--- src/rtl/score_display_ctrl.sv ---
// Score / high-score keeper and display sequencer for the two-digit 7-seg decoder.
// Optional macro SCORE_ALT_EN: IDLE alternates between the high score and the last game's score.
module score_display_ctrl #(
    parameter int TICK_DIV    = 5_000_000,
    parameter int BLINK_TICKS = 3,
    parameter int OVER_TICKS  = 30,
    parameter int ALT_TICKS   = 20,
    parameter int MAX_SCORE   = 99
) (
    input  logic       clk,
    input  logic       rst_n,
    input  logic       game_start,
    input  logic       food_eaten,
    input  logic       game_over,
    output logic [6:0] disp_score,
    output logic       disp_blank,
    output logic [6:0] hi_score,
    output logic       new_record,
    output logic       disp_is_hi
);

    localparam int PW = $clog2(TICK_DIV);
    localparam int BW = $clog2(BLINK_TICKS + 1);
    localparam int OW = $clog2(OVER_TICKS + 1);

    if (TICK_DIV < 2 || MAX_SCORE > 99 || MAX_SCORE < 1 || ALT_TICKS < 1 ||
        BLINK_TICKS < 1 || OVER_TICKS < 1) begin : g_bad_params
        $error("score_display_ctrl: illegal parameter value");
    end

    typedef enum logic [1:0] {
        IDLE = 2'd0,
        PLAY = 2'd1,
        OVER = 2'd2
    } state_t;

    function automatic logic [6:0] sat_inc(input logic [6:0] v);
        if (v >= 7'(MAX_SCORE)) return 7'(MAX_SCORE);
        return v + 7'd1;
    endfunction

    state_t        state_q, state_d;
    logic [PW-1:0] pre_q, pre_d;
    logic [BW-1:0] blink_cnt_q, blink_cnt_d;
    logic [OW-1:0] over_cnt_q, over_cnt_d;
    logic [6:0]    score_q, score_d;
    logic [6:0]    hi_q, hi_d;
    logic [6:0]    disp_score_q, disp_score_d;
    logic          disp_blank_q, disp_blank_d;
    logic          new_record_q, new_record_d;
    logic          disp_is_hi_q, disp_is_hi_d;
    logic          tick;
`ifdef SCORE_ALT_EN
    localparam int AW = $clog2(ALT_TICKS + 1);
    logic [AW-1:0] alt_cnt_q, alt_cnt_d;
    logic          alt_phase_q, alt_phase_d;
`endif

    always_comb begin
        tick         = (pre_q == PW'(TICK_DIV - 1));
        pre_d        = tick ? '0 : pre_q + PW'(1);
        state_d      = state_q;
        score_d      = score_q;
        hi_d         = hi_q;
        new_record_d = new_record_q;
        disp_blank_d = disp_blank_q;
        blink_cnt_d  = blink_cnt_q;
        over_cnt_d   = over_cnt_q;

        case (state_q)
            IDLE: begin
                if (game_start) begin
                    state_d      = PLAY;
                    score_d      = '0;
                    new_record_d = 1'b0;
                    disp_blank_d = 1'b0;
                end
            end
            PLAY: begin
                // Increment first so a simultaneous game_over judges the final score.
                if (food_eaten) score_d = sat_inc(score_q);
                if (game_over) begin
                    state_d      = OVER;
                    blink_cnt_d  = '0;
                    over_cnt_d   = '0;
                    disp_blank_d = 1'b0;
                    if (score_d > hi_q) begin
                        hi_d         = score_d;
                        new_record_d = 1'b1;
                    end
                end
            end
            OVER: begin
                if (game_start) begin
                    state_d      = PLAY;
                    score_d      = '0;
                    new_record_d = 1'b0;
                    disp_blank_d = 1'b0;
                end else if (tick) begin
                    if (over_cnt_q + OW'(1) == OW'(OVER_TICKS)) begin
                        state_d      = IDLE;
                        over_cnt_d   = '0;
                        blink_cnt_d  = '0;
                        disp_blank_d = 1'b0;
                    end else begin
                        over_cnt_d = over_cnt_q + OW'(1);
                        if (blink_cnt_q + BW'(1) == BW'(BLINK_TICKS)) begin
                            blink_cnt_d  = '0;
                            disp_blank_d = ~disp_blank_q;
                        end else begin
                            blink_cnt_d = blink_cnt_q + BW'(1);
                        end
                    end
                end
            end
            default: state_d = IDLE;
        endcase

`ifdef SCORE_ALT_EN
        alt_cnt_d   = alt_cnt_q;
        alt_phase_d = alt_phase_q;
        if (state_q != IDLE) begin
            alt_cnt_d   = '0;
            alt_phase_d = 1'b0;
        end else if (tick) begin
            if (alt_cnt_q + AW'(1) == AW'(ALT_TICKS)) begin
                alt_cnt_d   = '0;
                alt_phase_d = ~alt_phase_q;
            end else begin
                alt_cnt_d = alt_cnt_q + AW'(1);
            end
        end
`endif

        // Display is derived from next-state values so it tracks events with one cycle latency.
        if (state_d == IDLE) begin
`ifdef SCORE_ALT_EN
            disp_score_d = alt_phase_d ? score_d : hi_d;
            disp_is_hi_d = ~alt_phase_d;
`else
            disp_score_d = hi_d;
            disp_is_hi_d = 1'b1;
`endif
        end else begin
            disp_score_d = score_d;
            disp_is_hi_d = 1'b0;
        end
    end

    always_ff @(posedge clk) begin
        if (!rst_n) begin
            state_q      <= IDLE;
            pre_q        <= '0;
            blink_cnt_q  <= '0;
            over_cnt_q   <= '0;
            score_q      <= '0;
            hi_q         <= '0;
            disp_score_q <= '0;
            disp_blank_q <= 1'b0;
            new_record_q <= 1'b0;
            disp_is_hi_q <= 1'b1;
`ifdef SCORE_ALT_EN
            alt_cnt_q    <= '0;
            alt_phase_q  <= 1'b0;
`endif
        end else begin
            state_q      <= state_d;
            pre_q        <= pre_d;
            blink_cnt_q  <= blink_cnt_d;
            over_cnt_q   <= over_cnt_d;
            score_q      <= score_d;
            hi_q         <= hi_d;
            disp_score_q <= disp_score_d;
            disp_blank_q <= disp_blank_d;
            new_record_q <= new_record_d;
            disp_is_hi_q <= disp_is_hi_d;
`ifdef SCORE_ALT_EN
            alt_cnt_q    <= alt_cnt_d;
            alt_phase_q  <= alt_phase_d;
`endif
        end
    end

    assign disp_score = disp_score_q;
    assign disp_blank = disp_blank_q;
    assign hi_score   = hi_q;
    assign new_record = new_record_q;
    assign disp_is_hi = disp_is_hi_q;

endmodule

--- config.mk ---
export PLATFORM = asap7
export DESIGN_NAME = score_display_ctrl
export DESIGN_NICKNAME = d
export VERILOG_FILES = /design/src/rtl/score_display_ctrl.sv
export SDC_FILE = /design/constraint.sdc
export NUM_CORES = 1
export LEC_CHECK = 0
export BUFFER_PORTS_ARGS = -buffer_cell BUFx2_ASAP7_75t_R
export CAP_MARGIN = 25
export CELL_PAD_IN_SITES_DETAIL_PLACEMENT = 0
export CELL_PAD_IN_SITES_GLOBAL_PLACEMENT = 1
export CORE_MARGIN = 2.5
export CORE_UTILIZATION = 48
export CORNER = TC
export CTS_BUF_LIST = BUFx4_ASAP7_75t_R BUFx8_ASAP7_75t_R BUFx16f_ASAP7_75t_R
export CTS_CLUSTER_SIZE = 8
export DETAILED_ROUTE_END_ITERATION = 8
export MAX_ROUTING_LAYER = M5
export PLACE_DENSITY = 0.83
export SETUP_SLACK_MARGIN = 20.0
export SYNTH_ARGS = -nofsm -noshare
export SYNTH_HDL_FRONTEND = slang
export SYNTH_SLANG_ARGS = --single-unit
--- constraint.sdc ---
# times in ps, capacitances in fF
create_clock -name clk -period 460 [get_ports clk]
set_clock_uncertainty 5 [all_clocks]
set_input_delay 46 -clock clk [delete_from_list [all_inputs] [get_ports clk]]
set_output_delay 46 -clock clk [all_outputs]
set_load 10 [all_outputs]
# Word level (Yosys, flattened, before mapping)
# Index checks and enable logic that the tools add are counted.
dict set report word_totals {
  ff_bits 56
  in_bits 5
  out_inout_bits 17
  word_cells 82
}
dict set report op_classes {
  addsub 4
  order_cmp 2
  eq_ne 13
  n_mux 41
  n_bitwise 2
  reduce_logical 10
}
# op count
set op_table {}
lappend op_table {{$mux 7} 9}
lappend op_table {{$add 23x1->23 const B} 1}
lappend op_table {{$eq 23x23->1 const B} 1}
lappend op_table {{$mux 2} 10}
lappend op_table {{$mux 5} 4}
lappend op_table {{$pmux 7 s2} 1}
lappend op_table {{$mux 1} 12}
lappend op_table {{$ne 2x2->1 const B} 5}
lappend op_table {{$pmux 5 s2} 1}
lappend op_table {{$reduce_and 4->1} 2}
lappend op_table {{$add 7x1->7 const B} 1}
lappend op_table {{$ge 7x7->1 const B} 1}
lappend op_table {{$gt 7x7->1} 1}
lappend op_table {{$pmux 2 s3} 1}
lappend op_table {{$add 5x1->5 const B} 1}
lappend op_table {{$eq 5x5->1 const B} 1}
lappend op_table {{$reduce_and 5->1} 1}
lappend op_table {{$eq 2x2->1 const B} 2}
lappend op_table {{$logic_not 2->1} 2}
lappend op_table {{$ne 4x4->1 const B} 1}
lappend op_table {{$pmux 2 s2} 1}
lappend op_table {{$reduce_bool 2->1} 2}
lappend op_table {{$reduce_or 2->1} 2}
lappend op_table {{$ne 3x3->1 const B} 1}
lappend op_table {{7 further kinds} 8}

# Logic depth before layout (Yosys ltp)
dict set report depth {
  ltp_word 12
  mapped_depth 10
}

# Worst setup path after synthesis
# No wires, ideal clock.
dict set report synth_timing {
  path_type {reg2reg}
  startpoint {register pre_q[0]}
  endpoint {register pre_q[21]}
  setup_time_ps 17.3
  t_arrival_ps 417.7
  required_time_ps 437.7
  slack_ps 20.0
  stages_incl_launch_ff 10
  period_less_slack_ps 440.0
  path_cell_list {DFFHQNx1 OR5x1 OR4x1 BUFx3 OR5x1 OR4x1 OR3x1 OR2x2 XOR2x2 AND2x2}
}
dict set report synth_between {
  elab_chain_len 2
}
# item line_no
set synth_rtl {}
lappend synth_rtl {{start: declaration} 43} ;# logic [PW-1:0] pre_q, pre_d;
lappend synth_rtl {{start signal: assignment} 168} ;# pre_q <= pre_d;
lappend synth_rtl {{parallel branches: the longest is 2 deep, another holds $add 23x1->23} -}
# Parallel ways; which one is timed is not known.
# A chain may end at the register's enable or synchronous reset.

# Worst setup path after layout
dict set report layout_timing {
  startpoint {register score_q[1]}
  endpoint {register hi_q[3], in the netlist hi_score[3]}
}
dict set report layout_between {
  elab_chain_len 11
}
# item line_no
set layout_rtl {}
lappend layout_rtl {{start: declaration} 46} ;# logic [6:0] score_q, score_d;
lappend layout_rtl {{start signal: assignment} 171} ;# score_q <= score_d;
lappend layout_rtl {{$ge 7x7->1} 38} ;# if (v >= 7'(MAX_SCORE)) return 7'(MAX_SCORE);
lappend layout_rtl {{$mux 1} 38}
lappend layout_rtl {{$mux 1} 81} ;# if (food_eaten) score_d = sat_inc(score_q);
lappend layout_rtl {{$mux 1} 70} ;# case (state_q)
lappend layout_rtl {{$mux 7} 39} ;# return v + 7'd1;
lappend layout_rtl {{$mux 7 *} 81}
lappend layout_rtl {{$mux 7 *} 70}
lappend layout_rtl {{$gt 7x7->1} 87} ;# if (score_d > hi_q) begin
lappend layout_rtl {{$mux 7 *} 87}
lappend layout_rtl {{$mux 7 *} 82} ;# if (game_over) begin
lappend layout_rtl {{$mux 7 *} 70}
lappend layout_rtl {{end signal: assignment} 172} ;# hi_q <= hi_d;
lappend layout_rtl {{end: declaration} 47} ;# logic [6:0] hi_q, hi_d;
# Mark *: on every way between the ends. The rest lies on a longest branch, timed or not. The select of a mux whose other input is x is not followed.

==> run summary <==
The total die area is 208.1 sq um. For this run, the slowest stage of the critical path takes 82 ps. The layout overhead on the synthesized area came out at 8.546%. STA classifies the critical path endpoint as a flip-flop.

In this run, CTS created clock tree buffers numbering 5. The worst endpoint required time is 504 ps. The number of warnings printed during yosys synthesis came out at 1.

Of all nets on the critical path, the largest fanout is 15. Clock-pin slew was measured on the worst setup and hold paths at 32 ps. The DRC marker count from the first detailed-route iteration came out at 92.

The effective utilization at floorplan came out at 0.4973. The first-pass GRT wire length came out at 1.254 mm. The kind of cell adding the most delay to the critical path is simple AND/OR/NAND/NOR gates. The buffers inserted during post-CTS setup optimization came out at 0.

The width of the die is 14.43 um. The worst register-to-register path ends at hi_score[3]$_SDFF_PN0_. Dividing the detail-routed wire length by the instance count gives 1.809 um. The via count normalized by instance count is 6.885. The count of cells resized by post-cts repair came out at 0. The worst-case register-to-register setup slack is 33 ps. The first-pass iteration count of the detailed router is 4.

Traced cell by cell, the critical path runs through OR3x1 > OR3x1 > AO33x2 > AND3x1 > OR4x1 > AO21x1 > NAND2x1 > OA211x2. The clock latency on the worst-skew pair is 61 ps. The most used cell along the critical path is OR3x1_ASAP7_75t_R. The worst setup path is launched from a flip-flop. Clock tree synthesis selected as its root buffer the cell BUFx4_ASAP7_75t_R.

The hold violation total from the final report is 0. The max-capacitance violation count is 0. The detailed-route wire length is 758 um.

The total number of vias is 2885. The number of global-route vias before repair came to 2605. In this run the most critical hold path is launched from game_start. The max-slew violation count came out at 0.

The worst hold path terminates at state_q[1]$_SDFF_PN0_. The residual antenna-violating net count after detailed routing came out at 0. The number of distinct library cells after synthesis is 32. The flow ran to the end, and the final reports show no timing, DRC or antenna violations.

In the final design database the tool counted 355 nets. The count of buffers from port buffering is 21. The number of rows created at floorplan came out at 34. The total half-perimeter wirelength after legalization and detailed placement is 577.6 um.

The critical path arrival is 471 ps. Based on the critical path, the design can be clocked at up to 2340 MHz. TritonCTS built the clock tree. The accumulated negative setup slack is 0 ps.

The total routed wire length on the M2 layer came out at 341 um. The hold buffer count at cts came out at 0. The largest vdd supply drop is 0.002003 V. The analysis attributes to cell leakage a power of 43.39 nW. The detailed-routed wire length on M3 is 347 um. The number of inserted diodes came out at 0. The maximum level of the CTS H-tree is 2.

The total power consumption of the routed design is 0.0002761 W. The cell count of the worst reg-to-reg path is 8. The buffers plus inverters on the worst setup path came out at 0. The mapped cell area is 42.65 sq um. The worst setup path is of the reg -> reg kind. The path class of the tightest hold or removal check is in -> reg. The standard cell with the maximum stage delay on the critical path is DFFHQNx1_ASAP7_75t_R. The worst hold path passes through 3 cells. The post-synthesis average cell area is 0.1277 sq um. The top metal layer carrying routed signals is M5.

The areal power density over the cells came out at 5965 nW/um^2. The total M4 wirelength after detailed routing came out at 51 um. The minimum period implied by the final worst setup slack came out at 427.4 ps. The die extent in y is 14.43 um. The maximum clock path buffer count is 2. The overall overflow remaining after global route came out at 0. The share of layout cells above drive strength 1 is 0.3504. Tracing the worst setup path back leads to its startpoint at score_q[1]$_SDFF_PN0_. The share of the yosys chip area belonging to registers came out at 0.3829. The fraction of the cycle the final worst path needs came out at 0.9292. 22 I/O pins were placed. Setup repair after global routing left no endpoint under its margin. The number of clock sinks is 56. The pin count of the biggest net entering global routing came out at 32. The number of cells produced by synthesis came out at 334. The portion of synthesized cell area occupied by the leading cell type is 0.3829.

Setup violations remaining at the end of the flow were counted as 0. The combined global-route utilization of all metal layers came out at 0.05757. The number of design rule violations left after detail routing is 0. The measured slew at the worst slew-check pin came out at 104.0 ps. By area the synthesized netlist is led by DFFHQNx1_ASAP7_75t_R 38%, AND3x1_ASAP7_75t_R 5.5%, AND2x2_ASAP7_75t_R 4.9%. Of all cell types, the one taking the most synthesized area is DFFHQNx1_ASAP7_75t_R. The placer's final routability congestion estimate came out at 0.6259.

In this run the critical register-to-register path is launched from score_q[1]$_SDFF_PN0_. The synthesized design contains 56 register bits. The placeable core area is 85.76 sq um. The number of nets in the synthesized netlist is 339. The worst relative slew slack came out at 0.6749.
worst max-delay path by stage:
stage	cells past startpoint	endpoint
floorplan	9	pre_q[21]$_SDFF_PP0_
global placement	8	hi_score[0]$_SDFF_PN0_
detailed placement	8	hi_score[3]$_SDFF_PN0_
CTS	8	hi_score[3]$_SDFF_PN0_
global route	8	hi_score[3]$_SDFF_PN0_
finish	8	hi_score[3]$_SDFF_PN0_
sequential cells by signal (all words and copies together), names as in the netlist:
signal       cells
disp_is_hi       1
pre_q           23
blink_cnt_q      2
score_q          7
disp_score       7
new_record       1
over_cnt_q       5
hi_score         7
state_q          2
disp_blank       1
worst register-to-register path: stages (launching register included):
cell and delay, ps:
DFFHQNx1_ASAP7_75t_R 82, OR3x1_ASAP7_75t_R 49, OR3x1_ASAP7_75t_R 36, AO33x2_ASAP7_75t_R 42, AND3x1_ASAP7_75t_R 19, OR4x1_ASAP7_75t_R 37
AO21x1_ASAP7_75t_R 40, NAND2x1_ASAP7_75t_R 63, OA211x2_ASAP7_75t_R 45
per-layer routing:
layer / GRT usage / up-vias
M1: - / 1198
M2: 0.1059 / 1532
M3: 0.08454 / 138
M4: 0.01366 / 17
M5: 0.01029 / 0
M6: - / 0
M7: - / -
synthesized netlist by cell type (all sizes together):
cell type	instances
AND2	24
AND3	27
AND4	8
AND5	6
AO21	20
AO211	1
AO22	2
AO31	2
AO32	6
AO33	1
AOI21	3
AOI211	2
BUF	15
DFFHQN	56
INV	39
MAJ	2
NAND2	15
NAND3	1
NOR2	12
NOR3	4
OA21	14
OA211	18
OA22	1
OA31	1
OAI21	9
OR2	16
OR3	10
OR4	5
OR5	3
XNOR2	6
XOR2	5
layout by cell type (no fill, tap or decap), types with 8 or more instances in the layout:
master / instances
BUFx2_ASAP7_75t_R: 21
OR3x1_ASAP7_75t_R: 10
AND2x2_ASAP7_75t_R: 24
INVx1_ASAP7_75t_R: 39
NAND2x1_ASAP7_75t_R: 15
OAI21x1_ASAP7_75t_R: 9
AO21x1_ASAP7_75t_R: 20
AND4x1_ASAP7_75t_R: 8
OA211x2_ASAP7_75t_R: 18
DFFHQNx1_ASAP7_75t_R: 56
NOR2x1_ASAP7_75t_R: 12
OR2x2_ASAP7_75t_R: 16
AND3x1_ASAP7_75t_R: 27
OA21x2_ASAP7_75t_R: 14
where the power goes:
group | switching, W | total (W) | leakage, nW | internal, W
logic | 0.0000325 | 0.0000514 | 30.2 | 0.0000189
clock network | 0.0000481 | 0.0000716 | 0.892 | 0.0000234
registers | 0.00000332 | 0.000153 | 12.3 | 0.000150
stage by stage:
step | hold slack, ps | cell area, sq um | util | setup WS (ps) | std cells
finish | 24.13 | 46.29 | 0.5398 | 32.58 | 419
global route | 22.55 | 46.29 | 0.5398 | 23.63 | 419
CTS | 21.11 | 46.29 | 0.5398 | 35.13 | 419
detailed placement | 58.56 | 45.31 | 0.5284 | 36.37 | 411
global placement | 58.91 | 45.31 | 0.5284 | 41.11 | 411
floorplan | 44.88 | 42.65 | - | 20.03 | 334
final cells by class:
type	count	area [sq um]
Tap cell	68	1.983
Inverter	39	1.706
Timing Repair Buffer	24	1.793
Sequential cell	56	16.33
Clock inverter	3	0.4666
Multi-Input combinational cell	224	23.50
Clock buffer	5	0.5103
Fill cell	450	39.47
cell families (layout without fill, tap and decap cells):
| logic type | count (synthesis) | in the layout | synth area share |
|---|---|---|---|
| compound gates | 80 | 80 | 0.2157 |
| simple gates | 131 | 131 | 0.2879 |
| fa+ha+maj | 2 | 2 | 0.006154 |
| xor+xnor | 11 | 11 | 0.04137 |
| flops | 56 | 56 | 0.3829 |
| buf+inv | 54 | 71 | 0.06598 |
(Power assumes the default switching activity.)
